$ cat config.mk
export PLATFORM = asap7
export DESIGN_NAME = iir_biquad_sequencer
export DESIGN_NICKNAME = d
export VERILOG_FILES = /design/src/rtl/iir_biquad_sequencer.sv
export SDC_FILE = /design/constraint.sdc
export NUM_CORES = 1
export LEC_CHECK = 0
export BUFFER_PORTS_ARGS = -buffer_cell BUFx2_ASAP7_75t_R
export CAP_MARGIN = 20
export CORE_MARGIN = 0.75
export CORE_UTILIZATION = 64
export CORNER = TC
export CTS_BUF_LIST = BUFx8_ASAP7_75t_R
export CTS_CLUSTER_DIAMETER = 25
export CTS_CLUSTER_SIZE = 14
export DETAILED_ROUTE_END_ITERATION = 8
export PLACE_DENSITY_LB_ADDON = 0.1
export SYNTH_ARGS = -nofsm -noshare
export SYNTH_HDL_FRONTEND = slang
export SYNTH_SLANG_ARGS = --single-unit
$ cat constraint.sdc
# times in ps, capacitances in fF
create_clock -name clk -period 1820 [get_ports clk]
set_input_delay 182 -clock clk [delete_from_list [all_inputs] [get_ports clk]]
set_output_delay 182 -clock clk [all_outputs]
set_load 5 [all_outputs]
$ cat src/rtl/iir_biquad_sequencer.sv
// iir_biquad_sequencer
// Time-multiplexed direct-form-I biquad controller. It presents one
// coefficient/data pair per cycle to an external combinational sign-magnitude
// Q7.8 multiplier, accumulates the returned products, saturates the sum and
// emits one filtered sample. It also holds the x/y delay lines.
//
// state | meaning
// IDLE  | ready=1, multiplier operands forced to 0, waiting for a sample
// MAC   | term k (0..4) on the multiplier, product accumulated each edge
//
// Ports:
//   clk, reset            clock, synchronous active-high reset
//   sample_in/_valid      input sample x[n] and its valid flag
//   ready                 high in IDLE; accept on sample_valid && ready
//   b0,b1,b2,a1,a2        coefficients (sign-magnitude Q7.8)
//   mult_a, mult_b        coefficient and data operands to the multiplier
//   mult_p                saturated multiplier product (same cycle)
//   y_out, y_valid        filtered sample and its one-cycle strobe
module iir_biquad_sequencer #(
  parameter int NTAPS = 5
) (
  input  logic        clk,
  input  logic        reset,
  input  logic [15:0] sample_in,
  input  logic        sample_valid,
  output logic        ready,
  input  logic [15:0] b0,
  input  logic [15:0] b1,
  input  logic [15:0] b2,
  input  logic [15:0] a1,
  input  logic [15:0] a2,
  output logic [15:0] mult_a,
  output logic [15:0] mult_b,
  input  logic [15:0] mult_p,
  output logic [15:0] y_out,
  output logic        y_valid
);

  localparam logic [2:0] KLAST = 3'(NTAPS - 1);

  typedef enum logic {IDLE, MAC} state_t;

  state_t             state, state_nxt;
  logic [2:0]         k;
  logic [15:0]        x, x1, x2, y1, y2;
  logic signed [18:0] acc;
  logic signed [18:0] term;
  logic signed [18:0] sum;
  logic signed [18:0] neg;
  logic [18:0]        mag;
  logic               term_neg;
  logic [15:0]        y_sat;

  assign ready = (state == IDLE);

  // operand decode; IDLE keeps the multiplier inputs quiet
  always_comb begin
    mult_a = 16'h0000;
    mult_b = 16'h0000;
    if (state == MAC) begin
      case (k)
        3'd0:    begin mult_a = b0; mult_b = x;  end
        3'd1:    begin mult_a = b1; mult_b = x1; end
        3'd2:    begin mult_a = b2; mult_b = x2; end
        3'd3:    begin mult_a = a1; mult_b = y1; end
        3'd4:    begin mult_a = a2; mult_b = y2; end
        default: begin mult_a = 16'h0000; mult_b = 16'h0000; end
      endcase
    end
  end

  // feedback terms are subtracted by flipping the product sign;
  // negative zero falls out as 0 because only the magnitude is negated
  always_comb begin
    term_neg = mult_p[15] ^ (k >= 3'd3);
    mag      = {4'b0000, mult_p[14:0]};
    term     = term_neg ? -$signed(mag) : $signed(mag);
    sum      = acc + term;
    neg      = -sum;
    if (sum > 19'sd32767)
      y_sat = 16'h7FFF;
    else if (sum < -19'sd32767)
      y_sat = 16'hFFFF;
    else if (sum == 19'sd0)
      y_sat = 16'h0000;
    else if (sum < 19'sd0)
      y_sat = {1'b1, neg[14:0]};
    else
      y_sat = {1'b0, sum[14:0]};
  end

  always_comb begin
    state_nxt = state;
    case (state)
      IDLE:    if (sample_valid) state_nxt = MAC;
      MAC:     if (k == KLAST) state_nxt = IDLE;
      default: state_nxt = IDLE;
    endcase
  end

  always_ff @(posedge clk) begin
    if (reset) begin
      state   <= IDLE;
      k       <= 3'd0;
      acc     <= '0;
      x       <= 16'h0000;
      x1      <= 16'h0000;
      x2      <= 16'h0000;
      y1      <= 16'h0000;
      y2      <= 16'h0000;
      y_out   <= 16'h0000;
      y_valid <= 1'b0;
    end else begin
      state   <= state_nxt;
      y_valid <= 1'b0;
      case (state)
        IDLE: begin
          if (sample_valid) begin
            x   <= sample_in;
            acc <= '0;
            k   <= 3'd0;
          end
        end
        MAC: begin
          acc <= sum;
          if (k == KLAST) begin
            k       <= 3'd0;
            y_out   <= y_sat;
            y_valid <= 1'b1;
            x2      <= x1;
            x1      <= x;
            y2      <= y1;
            y1      <= y_sat;
          end else begin
            k <= k + 3'd1;
          end
        end
        default: k <= 3'd0;
      endcase
    end
  end

endmodule

$ cat asap7_excerpts/config.mk
# Excerpt of asap7/config.mk
# The design's config.mk overrides what is set with ?=.
export DONT_USE_CELLS          = *x1p*_ASAP7* *xp*_ASAP7*
export DONT_USE_CELLS          += SDF* ICG*
export IO_PLACER_H             ?= M4
export IO_PLACER_V             ?= M5
export PLACE_DENSITY ?= 0.60
export MIN_ROUTING_LAYER       ?= M2
export MIN_CLK_ROUTING_LAYER   ?= M4
export MAX_ROUTING_LAYER       ?= M7
$ cat asap7_excerpts/tech.lef
# Excerpt of asap7/lef/asap7_tech_1x_201209.lef
LAYER M2
  TYPE ROUTING ;
  DIRECTION HORIZONTAL ;
  WIDTH 0.018 ;
  PITCH 0.045 0.036 ;
END M2
LAYER M3
  TYPE ROUTING ;
  DIRECTION VERTICAL ;
  PITCH 0.036 ;
  WIDTH 0.018 ;
END M3
LAYER M4
  TYPE ROUTING ;
  DIRECTION HORIZONTAL ;
  PITCH 0.048 ;
  WIDTH 0.024 ;
END M4
LAYER M5
  TYPE ROUTING ;
  DIRECTION VERTICAL ;
  PITCH 0.048 ;
  WIDTH 0.024 ;
END M5
LAYER M6
  TYPE ROUTING ;
  DIRECTION HORIZONTAL ;
  PITCH 0.064 ;
  WIDTH 0.032 ;
END M6
LAYER M7
  TYPE ROUTING ;
  DIRECTION VERTICAL ;
  PITCH 0.064 ;
  WIDTH 0.032 ;
  TYPE ROUTING ;
  DIRECTION VERTICAL ;
END M7
# Excerpt of asap7/lef/asap7sc7p5t_28_R_1x_220121a.lef
SITE asap7sc7p5t
  CLASS CORE ;
  SIZE 0.054 BY 0.270 ;
END asap7sc7p5t
$ cat asap7_excerpts/setRC.tcl
# Excerpt of asap7/setRC.tcl
# kohm/um and fF/um, for estimates until the routed wires are extracted.
set_layer_rc -layer M2 -resistance 4.62311E-02 -capacitance 1.84542E-01
set_layer_rc -layer M3 -resistance 3.63251E-02 -capacitance 1.53955E-01
set_layer_rc -layer M4 -resistance 2.03083E-02 -capacitance 1.89434E-01
set_layer_rc -layer M5 -resistance 1.93005E-02 -capacitance 1.71593E-01
set_layer_rc -layer M6 -resistance 1.18619E-02 -capacitance 1.76146E-01
set_layer_rc -layer M7 -resistance 1.25311E-02 -capacitance 1.47030E-01
set_wire_rc -signal -resistance 3.23151E-02 -capacitance 1.73323E-01
set_wire_rc -clock -resistance 5.13971E-02 -capacitance 1.44549E-01
$ cat asap7_excerpts/cells.lib
/* Parts of the Liberty data used for synthesis and timing (excerpt, values as in the source). It
   holds, for a selection of cell families, the type with the most total area after synthesis of run
   1. Some cells of the worst setup path after synthesis of run 1 are included. Delay tables are
   given for some arcs of that path. Where several tables fit an arc's edges, the slowest sets its
   delay; tables that set no delay on this path are left out. Units and nominal conditions, the same
   in each file, are given once. Everything else is left out. */
/* asap7/lib/NLDM/asap7sc7p5t_OA_RVT_TT_nldm_211120.lib.gz */
library (asap7sc7p5t_OA_RVT_TT_nldm_211120) {
  delay_model : table_lookup;
  capacitive_load_unit (1,ff);
  leakage_power_unit : "1pW";
  time_unit : "1ps";
  voltage_unit : "1V";
  nom_temperature : 25;
  nom_voltage : 0.7;
  operating_conditions (PVT_0P7V_25C) {
    process : 1;
    temperature : 25;
    voltage : 0.7;
  }
  lu_table_template (delay_template_7x7_x1) {
    variable_1 : input_net_transition;
    variable_2 : total_output_net_capacitance;
  }
  cell (OA211x2_ASAP7_75t_R) {
    area : 0.11664;
    leakage_power () {
      value : 158.446;
    }
    pin (Y) {
      direction : output;
      function : "(A1 * B * C) + (A2 * B * C)";
      max_capacitance : 92.16;
    }
    pin (A1) {
      direction : input;
      capacitance : 0.488092;
    }
    pin (A2) {
      direction : input;
      capacitance : 0.516908;
    }
    pin (B) {
      direction : input;
      capacitance : 0.393812;
    }
    pin (C) {
      direction : input;
      capacitance : 0.404454;
    }
  }
  cell (OA21x2_ASAP7_75t_R) {
    area : 0.10206;
    pin (Y) {
      direction : output;
      function : "(A1 * B) + (A2 * B)";
      max_capacitance : 92.16;
      timing () {
        related_pin : "A1";
        timing_sense : positive_unate;
        timing_type : combinational;
        cell_rise (delay_template_7x7_x1) {
          index_1 ("5, 10, 20, 40, 80, 160, 320");
          index_2 ("1.44, 2.88, 5.76, 11.52, 23.04, 46.08, 92.16");
          values ( \
            "21.0349, 24.7127, 31.0961, 42.888, 65.8592, 111.526, 202.702", \
            "22.5516, 26.2269, 32.6024, 44.4034, 67.3865, 113.053, 204.213", \
            "25.8528, 29.4723, 35.859, 47.6353, 70.6087, 116.278, 207.46", \
            "31.4207, 35.1185, 41.488, 53.3278, 76.3307, 122.024, 213.208", \
            "39.0918, 42.889, 49.3248, 61.2205, 84.3366, 130.022, 221.215", \
            "49.5126, 53.5061, 60.0619, 71.9549, 95.0135, 140.977, 232.102", \
            "62.9081, 67.4055, 74.4146, 86.3333, 109.276, 155.125, 246.276" \
          );
        }
      }
    }
    pin (A1) {
      direction : input;
      capacitance : 0.554684;
    }
    pin (A2) {
      direction : input;
      capacitance : 0.584891;
    }
    pin (B) {
      direction : input;
      capacitance : 0.572654;
    }
  }
}
/* asap7/lib/NLDM/asap7sc7p5t_SEQ_RVT_TT_nldm_220123.lib */
library (asap7sc7p5t_SEQ_RVT_TT_nldm_220123) {
  cell (DFFHQNx1_ASAP7_75t_R) {
    area : 0.2916;
    leakage_power () {
      value : 229.737;
    }
    pin (QN) {
      direction : output;
      function : "IQN";
      max_capacitance : 46.08;
    }
    pin (CLK) {
      direction : input;
      capacitance : 0.474736;
    }
    pin (D) {
      direction : input;
      capacitance : 0.558822;
    }
    ff (IQN,IQNN) {
      clocked_on : "CLK";
      next_state : "!D";
    }
  }
}
/* asap7/lib/NLDM/asap7sc7p5t_SIMPLE_RVT_TT_nldm_211120.lib.gz */
library (asap7sc7p5t_SIMPLE_RVT_TT_nldm_211120) {
  lu_table_template (delay_template_7x7_x1) {
    variable_1 : input_net_transition;
    variable_2 : total_output_net_capacitance;
  }
  cell (AND2x2_ASAP7_75t_R) {
    area : 0.08748;
    leakage_power () {
      value : 149.786;
    }
    pin (Y) {
      direction : output;
      function : "(A * B)";
      max_capacitance : 92.16;
      timing () {
        related_pin : "B";
        timing_sense : positive_unate;
        timing_type : combinational;
        cell_rise (delay_template_7x7_x1) {
          index_1 ("5, 10, 20, 40, 80, 160, 320");
          index_2 ("1.44, 2.88, 5.76, 11.52, 23.04, 46.08, 92.16");
          values ( \
            "19.3874, 22.9997, 29.2926, 41.028, 63.9819, 109.645, 200.823", \
            "21.042, 24.6474, 30.9179, 42.684, 65.5665, 111.298, 202.421", \
            "24.0901, 27.6689, 33.958, 45.7099, 68.6626, 114.338, 205.529", \
            "29.1856, 32.8519, 39.2134, 50.9233, 73.883, 119.549, 210.757", \
            "35.9253, 39.6315, 46.0417, 57.8838, 80.9535, 126.654, 217.862", \
            "44.7857, 48.6958, 55.1477, 66.9493, 90.0904, 136.087, 227.247", \
            "55.5272, 59.9823, 66.7524, 78.5316, 101.355, 147.208, 238.648" \
          );
        }
      }
    }
    pin (A) {
      direction : input;
      capacitance : 0.483326;
    }
    pin (B) {
      direction : input;
      capacitance : 0.526322;
    }
  }
  cell (NAND2x1_ASAP7_75t_R) {
    area : 0.08748;
    leakage_power () {
      value : 91.2355;
    }
    pin (Y) {
      direction : output;
      function : "(!A) + (!B)";
      max_capacitance : 46.08;
    }
    pin (A) {
      direction : input;
      capacitance : 0.990183;
    }
    pin (B) {
      direction : input;
      capacitance : 0.990331;
    }
  }
  cell (XNOR2x2_ASAP7_75t_R) {
    area : 0.16038;
    leakage_power () {
      value : 236.537;
    }
    pin (Y) {
      direction : output;
      function : "(A * B) + (!A * !B)";
      max_capacitance : 92.16;
      timing () {
        related_pin : "A";
        timing_sense : negative_unate;
        timing_type : combinational;
        when : "!B";
        cell_fall (delay_template_7x7_x1) {
          index_1 ("5, 10, 20, 40, 80, 160, 320");
          index_2 ("1.44, 2.88, 5.76, 11.52, 23.04, 46.08, 92.16");
          values ( \
            "33.7579, 37.3899, 43.3129, 53.5728, 72.7378, 110.312, 185.249", \
            "35.4331, 39.0641, 44.9863, 55.2455, 74.4097, 111.992, 186.924", \
            "38.5392, 42.1549, 48.0828, 58.3498, 77.499, 115.112, 190.009", \
            "43.2003, 46.8208, 52.7563, 63.0091, 82.1655, 119.729, 194.633", \
            "49.7252, 53.332, 59.2533, 69.5114, 88.6644, 126.248, 201.152", \
            "58.8622, 62.4794, 68.371, 78.6378, 97.7908, 135.354, 210.265", \
            "71.2935, 74.9309, 80.8722, 91.1712, 110.349, 147.915, 223.079" \
          );
        }
      }
    }
    pin (A) {
      direction : input;
      capacitance : 0.972655;
    }
    pin (B) {
      direction : input;
      capacitance : 0.940348;
    }
  }
}
**After elaboration in Yosys (flattened, before gate mapping)**

Index checks and enable logic that the tools add are counted.

- Magnitude comparators: 4
- Bitwise operators: 2
- Equality and inequality tests: 5
- Muxes and demuxes: 18
- Reductions and logical operators: 5
- Add/sub/neg operators: 4

Operators by type and width:

| operator | count |
|---|---|
| case mux 16 bit (5 select lines) | 2 |
| 2-to-1 mux 16 bit | 6 |
| 2-to-1 mux 19 bit | 2 |
| case mux 19 bit (2 select lines) | 1 |
| adder 19 bit | 1 |
| greater-than comparator 19 x 16 -> 1 bit (second input constant) | 1 |
| logical NOT 19 bit | 1 |
| < comparator 19 x 1 -> 1 bit (second input constant) | 1 |
| < comparator 19 x 16 -> 1 bit (second input constant) | 1 |
| negator 15 -> 19 bit | 1 |
| negator 15 bit | 1 |
| == test 3 x 2 -> 1 bit (second input constant) | 2 |
| 2-to-1 mux 3 bit | 2 |
| case mux 3 bit (2 select lines) | 1 |
| AND reduction 2 bit | 2 |
| adder 3 x 1 -> 3 bit (second input constant) | 1 |
| == test 3 x 1 -> 1 bit (second input constant) | 1 |
| == test 3 bit (second input constant) | 1 |
| >= comparator 3 x 2 -> 1 bit (second input constant) | 1 |
| logical NOT 3 bit | 1 |
| 2-to-1 mux 1 bit | 3 |
| != test 2 bit (second input constant) | 1 |
| case mux 1 bit (2 select lines) | 1 |
| OR reduction 2 bit | 1 |
| 2 further kinds | 2 |

- Flip-flop bits (word level): 104
- Output and inout port bits: 50
- Word-level logic and storage cells: 47
- Input port bits: 115

**Longest topological paths before layout**

Gate-level depths: netlist of run 1.

- Depth after elaboration: 9
- Mapped depth: 22
- Depth with buffers taken out: 17

**Worst setup path after synthesis of run 1**

No wires, ideal clock.

- Path type: input-to-reg
- From: input mult_p[15]
- To: register y1[10]
- Arrival: 787.2 ps
- Buffers on the path: 4
- Stages: 20
- Slack: 1015.4 ps
- Required time: 1802.6 ps
- Setup time: 17.4 ps
- Cells stage by stage: BUFx2 XNOR2x2 BUFx3 BUFx3 AND2x2 XNOR2x2 FAx1 AO32x1 AND3x1 OR4x1 OA22x2 XNOR2x2 AND3x1 AND3x1 AND4x1 AND4x1 AND2x2 OA22x2 BUFx6f OA21x2

- Longest elaborated chain between the ends: 8
- Elaborated cells between the ends (all ways): 12
- Those cells by class: 2 x add/sub; 3 x order compare; 5 x mux; 1 x bitwise; 1 x reduce/logical

Ends and longest elaborated chain:

| what | line | source |
|---|---|---|
| start: declaration | 34 | `input logic [15:0] mult_p,` |
| bitwise XOR 1 bit (*) | 75 | `term_neg = mult_p[15] ^ (k >= 3'd3);` |
| 2-to-1 mux 19 bit (*) | 77 | `term = term_neg ? -$signed(mag) : $signed(mag);` |
| adder 19 bit (*) | 78 | `sum = acc + term;` |
| < comparator 19 x 1 -> 1 bit or negator 15 bit (tied branches) | 86, 79 |  |
| 2-to-1 mux 16 bit | 86 | `else if (sum < 19'sd0)` |
| 2-to-1 mux 16 bit | 84 | `else if (sum == 19'sd0)` |
| 2-to-1 mux 16 bit | 82 | `else if (sum < -19'sd32767)` |
| 2-to-1 mux 16 bit (*) | 80 | `if (sum > 19'sd32767)` |
| end signal: assignment | 133 | `y1 <= y_sat;` |
| end: declaration | 45 | `logic [15:0] x, x1, x2, y1, y2;` |

Every way passes the cells marked *; elsewhere a longest branch is shown, timed or not.
A chain may end at the register's enable or synchronous reset.

**Worst setup path after layout of run 1**

- From: register k[0]
- To: register y1[6]

- Longest elaborated chain between the ends: 9
- Elaborated cells between the ends (all ways): 15
- Those cells by class: 2 x add/sub; 4 x order compare; 1 x eq/ne; 5 x mux; 1 x bitwise; 2 x reduce/logical

Ends and longest elaborated chain:

| what | line | source |
|---|---|---|
| start: declaration | 44 | `logic [2:0] k;` |
| start signal: assignment | 135 | `k <= k + 3'd1;` |
| >= comparator 3 x 2 -> 1 bit | 75 |  |
| bitwise XOR 1 bit | 75 |  |
| 2-to-1 mux 19 bit | 77 |  |
| adder 19 bit | 78 |  |
| < comparator 19 x 1 -> 1 bit or negator 15 bit (tied branches) | 86, 79 |  |
| 2-to-1 mux 16 bit | 86 |  |
| 2-to-1 mux 16 bit | 84 |  |
| 2-to-1 mux 16 bit | 82 |  |
| 2-to-1 mux 16 bit | 80 |  |

Parallel ways exist; a longest one is shown, timed or not.

**Use of the excerpt's cells after synthesis of run 1**

Instances and area:

| cell type | count | area (um^2) |
|---|---|---|
| DFFHQNx1 | 104 | 30.326 |
| OA211x2 | 79 | 9.215 |
| NAND2x1 | 100 | 8.748 |
| AND2x2 | 87 | 7.611 |
| XNOR2x2 | 47 | 7.538 |
| OA21x2 | 68 | 6.940 |
| types not in the excerpt (35) | 538 | 53.363 |
| all cells | 1023 | 123.740 |

**Slew, load and delay along the worst setup path after synthesis of run 1**

No wires, ideal clock.

- Path type: input-to-reg
- Input arrival: 182.0 ps

Arc by arc:

| cell type | pins | edge in and out | input slew (ps) | fanout | output load (fF) | cell delay (ps) |
|---|---|---|---|---|---|---|
| BUFx2 | A->Y | rise->rise | 0.0 | 8 | 4.86 | 22.8 |
| XNOR2x2 | A->Y | rise->fall | 25.1 | 8 | 4.28 | 46.2 |
| BUFx3 | A->Y | fall->fall | 21.4 | 10 | 6.11 | 28.8 |
| BUFx3 | A->Y | fall->fall | 18.4 | 10 | 8.88 | 30.9 |
| AND2x2 | B->Y | fall->fall | 24.3 | 2 | 1.81 | 26.6 |
| XNOR2x2 | B->Y | fall->rise | 11.3 | 1 | 2.00 | 31.4 |
| FAx1 | B->CON | rise->fall | 15.0 | 4 | 2.36 | 28.5 |
| AO32x1 | A3->Y | fall->fall | 47.3 | 1 | 0.54 | 39.7 |
| AND3x1 | C->Y | fall->fall | 11.1 | 1 | 0.59 | 17.0 |
| OR4x1 | A->Y | fall->fall | 7.6 | 1 | 0.55 | 31.2 |
| OA22x2 | A1->Y | fall->fall | 12.8 | 2 | 1.85 | 27.8 |
| XNOR2x2 | B->Y | fall->rise | 13.9 | 3 | 2.01 | 32.2 |
| AND3x1 | A->Y | rise->rise | 15.0 | 4 | 3.74 | 38.4 |
| AND3x1 | C->Y | rise->rise | 38.1 | 1 | 0.55 | 27.8 |
| AND4x1 | C->Y | rise->rise | 11.9 | 3 | 2.14 | 38.0 |
| AND4x1 | D->Y | rise->rise | 26.7 | 3 | 2.02 | 39.9 |
| AND2x2 | B->Y | rise->rise | 25.8 | 1 | 0.59 | 23.4 |
| OA22x2 | A2->Y | rise->rise | 8.6 | 6 | 4.59 | 30.1 |
| BUFx6f | A->Y | rise->rise | 25.4 | 10 | 5.47 | 23.3 |
| OA21x2 | A1->Y | rise->rise | 12.7 | 1 | 0.56 | 21.2 |

- Arrival: 787.2 ps
- Required time: 1802.6 ps
- Slack: 1015.4 ps

==> summary.txt, run 1 <==
RD Place Congestion = 0.615
Flop pwr share = 36.4%
Final min period = 847 ps
DRC Markers = 0
Least-Margin Pin Slew = 215 ps
synth unique cells = 41
# rows = 51
IO buf count = 164
share of cells above drive strength 1 = 51.0%
Slew HR = 32.8%
Critical Path AT = 892 ps
Buf/Inv on CP = 0
Max Buffers Root-to-Sink = 2
Worst setup EP type = flop
DR WL/cell = 2.24 um
effective utilization at floorplan = 64.8%
drt total wl = 2.75 mm
dominant cell type by area after synthesis = DFFHQNx1
Pint = 0.000135 W
Top delay family on crit path = simple AND/OR/NAND/NOR gates
crit path from = k[0]
RSZ-0062 raised after global routing = no
Placeable Area = 191 um2
total negative setup slack = 0 ps
vias = 9,977
Total Routing Usage GR = 13.6%
Syn Std Cell Area = 124 um2
worst-skew pair later-pin latency = 58 ps
status = complete, no violations
reg2reg setup slack = 973 ps
Fillers = 1,072
Main synth FF type = DFFHQNx1
I/O pins = 165
Post-CTS Setup Bufs = 0
DIE WIDTH = 15.4 um
clk sinks = 104
global-route wire length before repair = 4.34 mm
Final Hold Fails = 0
drt initial violations = 273
Non-Filler Instances = 1,229
total iterations of the first detailed-routing run = 4
Startpoint Class = flop
DP Cell Count = 1,214
cell count after synthesis = 1,023
r2r worst-path depth = 17
pwr dens = 1520 mW/mm2
MaxCap Viol Count = 0
Final Skew = 4.36 ps
Die Y = 15.4 um
pre-CTS setup slack = 967 ps
TritonCTS buffer count = 9
diodes inserted = 0
largest net degree at the start of global routing = 68
post_cts resized = 0
r2r endpoint = y1[6]
cells taking the most area after synthesis = DFFHQNx1 (25%), OA211x2 (7.4%), NAND2x1 (7.1%)
Max Slew Vio Count = 0
CTS clk-pin slew, worst paths = 22 ps
Syn-to-layout area delta = 9.57%
root cell of the clock tree = BUFx8
FF-to-FF Start = k[0]
vias in the first global route = 8,800
crit path max fanout = 44
number of synthesized register bits = 104
DPL Wire Length = 1.97 mm
VDD IR max = 0.620 mV
Synth top area share = 24.5%
asr flop ratio synth = 0%
final setup fails = 0
crit path cell chain = OA21x2, XNOR2x2, AND2x2, XNOR2x2, FAx1, AO32x1, AND3x1, OR4x1, OA22x2, XNOR2x2, AND3x1, AND3x1, AND4x1, AND4x1, AND2x2, OA22x2, OA31x2
syn nets = 1,139
Clk pwr share = 22.6%
Synth Area per Inst = 0.121 um2
post-synthesis sequential area ratio = 24.5%
critical path endpoint = y1[6]
Vias/cell = 8.12
CTS tree = done
H-tree depth = 3
Ys Warns = 1
combinational share of power = 41.0%
max frequency = 1180 MHz
Required @ worst endpoint = 1866 ps
Crit Path Class = reg2reg
die area = 237 um2
final worst slack = 973 ps
Crit path largest cell delay = 135 ps
global route overflow = 0
antenna-violating nets left = 0
Final Cycle Share = 46.5%
hold_buf cts = 0
Net Sw Power = 0.0000713 W
Switching Fraction = 34.6%
Final nets = 1,239
leakage = 122 nW
worst min-delay path class = reg2reg
Hold Crit Start = acc[18]
Crit path depth = 17
cell type of the slowest stage on the worst timing path = DFFHQNx1
[synthesized netlist by cell type, types with 30 or more instances]
master	number
AND2x2	87
INVx1	71
DFFHQNx1	104
OA21x2	68
NAND2x1	100
NOR2x1	41
OR3x1	43
AO21x1	68
XNOR2x2	47
BUFx2	70
AND3x1	30
OA211x2	79
[cells by family (layout without fill, tap and decap cells)]
kind of cell	Yosys count	after routing	share of synthesized area, %
AOI/OAI and AO/OA	323	323	31.0
xor gates and xnor gates	68	68	8.83
adders and majority gates	6	6	0.695
buffers and inverters	156	260	7.88
DFF	104	104	24.5
and+or+nand+nor	366	366	27.1
[layout make-up]
class / count / area, um2 / area share [%]
flip-flops and latches: 104 / 30.3 / 22.4
clock inverters: 6 / 1.08 / 0.796
repair buffers: 174 / 12.8 / 9.46
multi-input cells: 763 / 83.7 / 61.7
well taps: 102 / 2.97 / 2.19
clock buffers: 9 / 1.57 / 1.16
inverters: 71 / 3.12 / 2.30
[routing by layer]
layer	up-vias	global-route usage, %	routed length [um]
M6	0	0	0
M1	3836	-	-
M2	5415	34.4	1090
M3	654	26.3	1290
M4	70	3.09	316
M5	2	2.46	54
M7	-	0	0
[stage by stage]
stage          hold slack [ps]  utilization (%)  power [W]  cell area, um2
2_1_floorplan             67.2                -   0.000151             124
3_3_place_gp              72.3             69.6   0.000161             133
3_5_place_dp              73.1             69.6   0.000162             133
4_1_cts                   74.0             70.9   0.000206             136
5_1_grt                   76.9             70.9   0.000211             136
6_report                  74.4             70.9   0.000206             136
[placed cells by master, fill, tap and decap left out, drive strengths merged, types with 20 or more instances in the layout]
| cell | count |
|---|---|
| INV | 75 |
| AND3 | 31 |
| OR3 | 43 |
| AND2 | 87 |
| AO21 | 70 |
| OA211 | 79 |
| BUF | 183 |
| NAND2 | 100 |
| DFFHQN | 104 |
| XNOR2 | 48 |
| NOR2 | 41 |
| XOR2 | 20 |
| OA21 | 68 |
[state kept, by name, indices dropped and copies added, names as in the netlist]
| name | count |
|---|---|
| acc | 19 |
| x1 | 16 |
| x2 | 16 |
| x | 16 |
| y1 | 16 |
| y2 | 16 |
| k | 3 |
| state | 1 |
| y_valid | 1 |
[worst min-delay path by stage]
stage,to,cells after the start,slack (ps)
final,acc[18],2,74
after global placement,acc[18],2,72
after detailed placement,acc[18],2,73
after global routing,acc[18],2,77
after floorplan,acc[18],2,67
after CTS,acc[18],2,74
[power groups by stage]
stage	combinational (W)	clock (W)	sequential [W]
CTS	0.0000843	0.0000465	0.0000750
global placement	0.0000835	0	0.0000777
finish	0.0000845	0.0000466	0.0000749
detailed placement	0.0000840	0	0.0000777
floorplan	0.0000751	0	0.0000763
global route	0.0000875	0.0000484	0.0000752
[worst register-to-register path: stages, from the launching register on]
cell and delay (ps):
DFFHQNx1 135, OA21x2 67, XNOR2x2 99, AND2x2 56, XNOR2x2 33, FAx1 31, AO32x1 42, AND3x1 19
OR4x1 34, OA22x2 29, XNOR2x2 33, AND3x1 40, AND3x1 29, AND4x1 40, AND4x1 41, AND2x2 24
OA22x2 42, OA31x2 41
Power figures use the tool's default switching activity.
==> inputs of run 2 (changes only) <==
--- a/config.mk
+++ b/config.mk
@@ -5,10 +5,11 @@
 export SDC_FILE = /design/constraint.sdc
 export NUM_CORES = 1
 export LEC_CHECK = 0
+export ABC_AREA = 1
 export BUFFER_PORTS_ARGS = -buffer_cell BUFx2_ASAP7_75t_R
 export CAP_MARGIN = 20
 export CORE_MARGIN = 0.75
-export CORE_UTILIZATION = 64
+export CORE_UTILIZATION = 53
 export CORNER = TC
 export CTS_BUF_LIST = BUFx8_ASAP7_75t_R
 export CTS_CLUSTER_DIAMETER = 25
==> constraint.sdc (replaced) <==
# times in ps, capacitances in fF
create_clock -name clk -period 765 [get_ports clk]
set_input_delay 76.5 -clock clk [delete_from_list [all_inputs] [get_ports clk]]
set_output_delay 76.5 -clock clk [all_outputs]
set_load 5 [all_outputs]
==> run 2 against run 1 <==
  * Synthesized area down 9.3%
  * Design area is 6.8% lower
  * Combinational power up 94%
  * Critical path depth is the same
  * Cell count down 4.2%
  * Power up 120%
  * First-iteration DRC count decreased by 29%
  * Largest cell class unchanged
  * Largest power group is now sequential cells
==> summary.txt, run 2 <==
Design Power = 0.000451 W (+120%)
Die Y = 16.1 um (+4.2%)
count leader, synth = INVx1
RSZ-0062 raised after global routing = no
DIE WIDTH = 16.1 um (+4.2%)
total iterations of the first detailed-routing run = 4 (unchanged)
Post-synth top cells = INVx1 (151), DFFHQNx1 (104), NAND2x1 (74)
Startpoint Class = flop
commonest non-fill, non-tap cell in the layout = BUFx2
status = complete, no violations
max reg flops = 19 (unchanged)
diodes inserted = 0 (unchanged)
total negative setup slack = 0 ps (unchanged)
hold path cells = 2 (unchanged)
Total Routing Usage GR = 11.1% (-2.6 points)
dominant cell type by area after synthesis = DFFHQNx1
crit path max fanout = 15 (-66%)
H-tree depth = 3 (unchanged)
DPL Wire Length = 1.80 mm (-8.9%)
post_cts resized = 0 (unchanged)
RD Place Congestion = 0.573 (-6.9%)
Non-Filler Instances = 1,177 (-4.2%)
share of cells above drive strength 1 = 31.5% (-20 points)
synth unique cells = 33 (-20%)
Max Slew Vio Count = 0 (unchanged)
max frequency = 1600 MHz (+36%)
number of synthesized register bits = 104 (unchanged)
cell count after synthesis = 942 (-7.9%)
Vias/cell = 7.23 (-11%)
DP Cell Count = 1,161 (-4.4%)
final setup fails = 0 (unchanged)
utilization after layout = 60.8% (-10 points)
I/O pins = 165 (unchanged)
DRC Markers = 0 (unchanged)
effective utilization at floorplan = 54.0% (-11 points)
worst-skew pair later-pin latency = 58 ps (about the same)
vias in the first global route = 7,960 (-9.5%)
IO buf count = 164 (unchanged)
drt total wl = 2.35 mm (-15%)
VDD IR max = 1.26 mV (+100%)
r2r worst-path depth = 17 (unchanged)
die area = 258 um2 (+8.6%)
Final Skew = 4.80 ps (+0.439 ps)
Ys Warns = 1 (unchanged)
global-route wire length before repair = 3.78 mm (-13%)
antenna-violating nets left = 0 (unchanged)
DR WL/cell = 2.00 um (-11%)
post-synthesis sequential area ratio = 27.0% (+2.5 points)
Synth Area per Inst = 0.119 um2 (-1.5%)
Placeable Area = 208 um2 (+8.8%)
Crit Path Class = reg2reg
reg2reg setup slack = 141 ps (-833 ps)
syn nets = 1,058 (-7.1%)
pre-CTS setup slack = 149 ps (-819 ps)
clk sinks = 104 (unchanged)
Least-Margin Pin Slew = 277 ps (+62.2 ps)
Final nets = 1,182 (-4.6%)
Top reg by flops = acc
drt initial violations = 194 (-29%)
hold endpoint = x[1]
Synth top area share = 27.0% (+2.5 points)
leakage = 103 nW (-16%)
Worst setup EP type = flop
CTS clk-pin slew, worst paths = 23 ps (about the same)
root cell of the clock tree = BUFx8
cells taking the most area after synthesis = DFFHQNx1 (27%), AOI21x1 (6.7%), INVx1 (5.9%)
Slew HR = 13.4% (-19 points)
MaxCap Viol Count = 0 (unchanged)
pwr dens = 3570 mW/mm2 (+130%)
Syn-to-layout area delta = 12.5%
Syn Std Cell Area = 112 um2 (-9.3%)
final worst slack = 141 ps (-833 ps)
asr flop ratio synth = 0% (unchanged)
Final Hold Fails = 0 (unchanged)
Max Buffers Root-to-Sink = 2 (unchanged)
TritonCTS buffer count = 9 (unchanged)
FF-to-FF Start = k[2]
Main synth FF type = DFFHQNx1
Required @ worst endpoint = 814 ps (-1052 ps)
Final Cycle Share = 81.6% (+35 points)
most frequent cells in the layout = BUFx2 (164), INVx1 (151), DFFHQNx1 (104)
CTS tree = done
Post-CTS Setup Bufs = 0 (unchanged)
r2r endpoint = y1[8]
vias = 8,510 (-15%)
hold_buf cts = 0 (unchanged)
Final min period = 624 ps (-222 ps)
# rows = 53 (+3.9%)
Hold Crit Start = sample_in[1]
worst min-delay path class = in2reg
Fillers = 1,232 (+15%)
largest net degree at the start of global routing = 68 (unchanged)
global route overflow = 0 (unchanged)
Critical Path AT = 673 ps (-219 ps)
-- run 2: cell types whose count changed after synthesis, moves of 22 or more --
cell / change
AND2x2: -31
OR3x1: -40
AO22x1: +31
OAI21x1: +31
NOR2x1: +24
XNOR2x2: -35
OA21x2: -55
OA211x2: -62
AOI21x1: +58
BUFx2: -22
INVx1: +80
AO32x1: +49
NAND2x1: -26
-- run 2: cell families (layout without fill, tap and decap cells) --
family / after synthesis / in the layout / share of synthesized area [%]
and+or+nand+nor: 243 / 243 / 21.4
AOI/OAI and AO/OA: 337 / 337 / 34.8
buffers and inverters: 213 / 342 / 10.4
xor gates and xnor gates: 42 / 42 / 6.01
DFF: 104 / 104 / 27.0
adders and majority gates: 3 / 3 / 0.416
-- run 2: layer usage --
| layer | share of wire (%) | vias to the layer above | wire (um) | global-route usage, % |
|---|---|---|---|---|
| M1 | - | 3458 | - | - |
| M2 | 39 | 4503 | 919 | 25.7 |
| M3 | 49 | 433 | 1150 | 22.3 |
| M4 | 7.2 | 116 | 170 | 1.59 |
| M5 | 4.8 | 0 | 112 | 4.03 |
| M6 | 0 | 0 | 0 | 0 |
| M7 | 0 | - | 0 | 0 |
-- run 2: worst max-delay path, cell delays in order (launching register included) --
cell      delay [ps]
DFFHQNx1          77
OAI21x1           40
XOR2x2            52
NAND2x1           28
AND2x2            29
FAx1              74
NOR2x1            34
INVx1             14
AO21x1            24
AOI21x1           17
NAND2x1           30
NOR3x2            27
NAND3x2           21
NOR2x2            19
NAND3x1           17
OAI21x1           13
AOI21x1           71
AOI21x1           22
-- run 2: worst max-delay path by stage --
stage	from	end
floorplan	k[0]	y1[10]
finish	k[2]	y1[8]
global route	k[2]	y1[1]
global placement	k[2]	y1[2]
detailed placement	k[2]	y1[2]
CTS	k[2]	y1[8]
-- run 2: final cells by class --
class | instances | area [um2] | area share (%)
timing repair buffer | 169 | 12.4 | 9.81
clock inverter | 7 | 1.66 | 1.32
tap | 106 | 3.09 | 2.45
inverter | 157 | 6.95 | 5.51
sequential | 104 | 30.3 | 24.0
multi-input combinational | 625 | 70.3 | 55.7
clock buffer | 9 | 1.57 | 1.25
-- run 2: where the power goes --
group          internal, W  switching (W)  leakage, nW  total (W)
logic            0.0000731      0.0000913         76.3   0.000164
clock network    0.0000476      0.0000672         3.26   0.000115
registers         0.000167     0.00000496         23.0   0.000172
-- run 2: through the flow --
step                      instance area, um2  hold slack, ps
after detailed placement                 123            62.1
final                                    126            47.6
after global placement                   123            61.6
after global routing                     126            44.7
after floorplan                          112            60.9
after CTS                                126            46.4
==> inputs of run 3 (changes only) <==
--- a/config.mk
+++ b/config.mk
@@ -5,7 +5,7 @@
 export SDC_FILE = /design/constraint.sdc
 export NUM_CORES = 1
 export LEC_CHECK = 0
-export ABC_AREA = 1
+export ABC_AREA = 0
 export BUFFER_PORTS_ARGS = -buffer_cell BUFx2_ASAP7_75t_R
 export CAP_MARGIN = 20
 export CORE_MARGIN = 0.75
==> constraint.sdc (replaced) <==
# times in ps, capacitances in fF
create_clock -name clk -period 530 [get_ports clk]
set_input_delay 53 -clock clk [delete_from_list [all_inputs] [get_ports clk]]
set_output_delay 53 -clock clk [all_outputs]
set_load 5 [all_outputs]
==> run 3 against run 2 <==
  * The flow now finishes with violations (negative setup slack)
  * Core utilization up 3.7 points
  * Via count is 23% higher
  * Clock skew grew 0.20 ps
  * Clock-buffer cell count grew 1
  * Design area up 18%
  * Worst setup slack lost 190 ps
  * Cell count up 16%
  * Hold slack got worse by 23 ps
  * Power grew 73%
  * Sequential cell count is the same
  * Global-route usage increased by 1.5 points
  * Largest cell class unchanged
==> summary.txt, run 3 (synthesis gave the netlist of run 1 again) <==
status = finished with violations
failing checks = negative setup slack
VDD IR max = 2.51 mV (+99%)
crit path max fanout = 8 (-7)
pwr dens = 5250 mW/mm2 (+47%)
Fillers = 1,305 (+5.9%)
diodes inserted = 0 (unchanged)
Sequential cell area = 30.3 um2 (about the same)
Worst setup EP type = flop
Non-Filler Instances = 1,365 (+16%)
Die Y = 16.8 um (+4.5%)
Final min period = 584 ps (-40.6 ps)
Max Buffers Root-to-Sink = 2 (unchanged)
antenna-violating nets left = 0 (unchanged)
leakage = 142 nW (+38%)
most frequent cells in the layout = BUFx2 (164), BUFx3 (123), DFFHQNx1 (103)
largest net degree at the start of global routing = 51 (-25%)
FF-to-FF Start = k[2]
DP Cell Count = 1,339 (+15%)
pre-CTS setup slack = -59.1 ps (-208 ps)
commonest non-fill, non-tap cell in the layout = BUFx2
M3 Wirelength = 1.43 mm (+24%)
DPL Wire Length = 2.19 mm (+22%)
Startpoint Class = flop
Top delay family on crit path = compound AO/OA/AOI/OAI gates
crit path cell chain = OA21x2, XNOR2x2, AND2x4, XNOR2x2, FAx1, AO32x1, AND3x1, OR4x1, OA22x2, AO31x2, AO22x2, XOR2x2, AND4x1, AND4x1, AND2x2, OA22x2, OA31x2
drt total wl = 3.00 mm (+28%)
max reg flops = 19 (unchanged)
clk sinks = 104 (unchanged)
final setup fails = 16 (+16)
DIE WIDTH = 16.8 um (+4.5%)
global-route wire length before repair = 4.65 mm (+23%)
worst min-delay path class = in2reg
Final Cycle Share = 110% (+29 points)
cell type of the slowest stage on the worst timing path = DFFHQNx1
effective utilization at floorplan = 53.7% (-0.26 points)
DR WL/cell = 2.20 um (+10%)
smallest hold slack = 24.2 ps (-23.4 ps)
Total Routing Usage GR = 12.6% (+1.5 points)
Critical Path AT = 629 ps (-44 ps)
RD Place Congestion = 0.588 (+2.6%)
I/O pins = 165 (unchanged)
die area = 282 um2 (+9.2%)
Vias/cell = 7.66 (+6.0%)
Final Hold Fails = 0 (unchanged)
Top reg by flops = acc
Least-Margin Pin Slew = 179 ps (-97.8 ps)
Final Skew = 5.00 ps (+0.201 ps)
Slew HR = 43.9% (+31 points)
MaxCap Viol Count = 0 (unchanged)
Max Slew Vio Count = 0 (unchanged)
Required @ worst endpoint = 576 ps (-239 ps)
CTS clk-pin slew, worst paths = 23 ps (about the same)
max frequency = 1710 MHz (+7.0%)
final worst slack = -53.7 ps (-194 ps)
global route overflow = 0 (unchanged)
vias = 10,461 (+23%)
drt initial violations = 276 (+42%)
share of cells above drive strength 1 = 56.4% (+25 points)
total iterations of the first detailed-routing run = 4 (unchanged)
root cell of the clock tree = BUFx8
total negative setup slack = -717 ps (-717 ps)
TritonCTS buffer count = 9 (unchanged)
Placeable Area = 230 um2 (+11%)
Crit path largest cell delay = 59 ps (-18 ps)
H-tree depth = 3 (unchanged)
Syn-to-layout area delta = 20.0%
# rows = 56 (+5.7%)
Final nets = 1,364 (+15%)
CTS tree = done
worst-skew pair later-pin latency = 58 ps (about the same)
RSZ-0062 raised after global routing = yes
Buf/Inv on CP = 0 (-1)
IO buf count = 164 (unchanged)
multi-input logic area = 84.4 um2 (+20%)
Hold Crit Start = sample_in[12]
wire length on M2 = 1.17 mm (+27%)
Crit Path Class = reg2reg
DRC Markers = 0 (unchanged)
vias in the first global route = 9,405 (+18%)
M4 WL = 359 um (+110%)
crit path from = k[2]
## run 3: changes by cell type in the layout (fill, tap and decap cells not counted), moves of 31 or more
cell / before / now
OAI21x1: 43 / 12
AOI21x1: 64 / 6
AO22x1: 49 / 17
AO32x1: 52 / 3
BUFx3: 5 / 123
OR3x1: 3 / 43
XNOR2x2: 12 / 47
OA211x2: 17 / 79
OA21x2: 13 / 68
INVx1: 151 / 70
## run 3: area by class of cell
class                   instances  share of cell area [%]
multi-input cells             765                    56.9
flip-flops and latches        104                    20.4
inverters                      71                    2.10
clock inverters                 6                   0.923
clock buffers                  10                    1.18
repair buffers                297                    16.3
well taps                     112                    2.20
## run 3: layer usage
layer / vias to the layer above / part of all wire (%) / track usage (%)
M1: 4091 / - / -
M2: 5606 / 39 / 30.9
M3: 686 / 48 / 25.3
M4: 78 / 12 / 3.08
M5: 0 / 1.7 / 1.90
M6: 0 / 0 / 0
M7: - / 0 / 0
## run 3: power by group
group          internal, W  switching, W  total, W
registers         0.000244     0.0000106  0.000255
clock network    0.0000736     0.0000959  0.000170
logic             0.000197      0.000158  0.000355
## run 3: path summary, 6_finish.rpt
kind	end	slack [ps]	cells after the start
setup / recovery	y1[13]	-54	17
hold / removal	x[12]	24	2
setup reg to reg	y1[13]	-54	17
hold reg to reg	acc[18]	72	2
## run 3: worst register-to-register path: stages (launching register included)
cell and delay [ps]:
DFFHQNx1 59, OA21x2 29, XNOR2x2 39, AND2x4 20, XNOR2x2 30, FAx1 27
AO32x1 39, AND3x1 18, OR4x1 32, OA22x2 29, AO31x2 25, AO22x2 29
XOR2x2 33, AND4x1 33, AND4x1 34, AND2x2 24, OA22x2 37, OA31x2 37
## run 3: per-stage QoR
stage | power [W] | utilization [%] | cell area (um2)
floorplan | 0.000522 | - | 124
global placement | 0.000604 | 62.4 | 144
detailed placement | 0.000605 | 62.4 | 144
CTS | 0.000777 | 64.3 | 148
global route | 0.000800 | 64.5 | 148
finish | 0.000779 | 64.5 | 148
## run 3: timing repair
action                                  4_1_cts  5_1_grt
hold buffers                                  0        0
gates resized for setup                       7        5
pin swaps                                    21       21
endpoints found under the hold margin         0        0
setup buffers                                 6        4
cloned                                        2        0
endpoints found under the setup margin       16       18
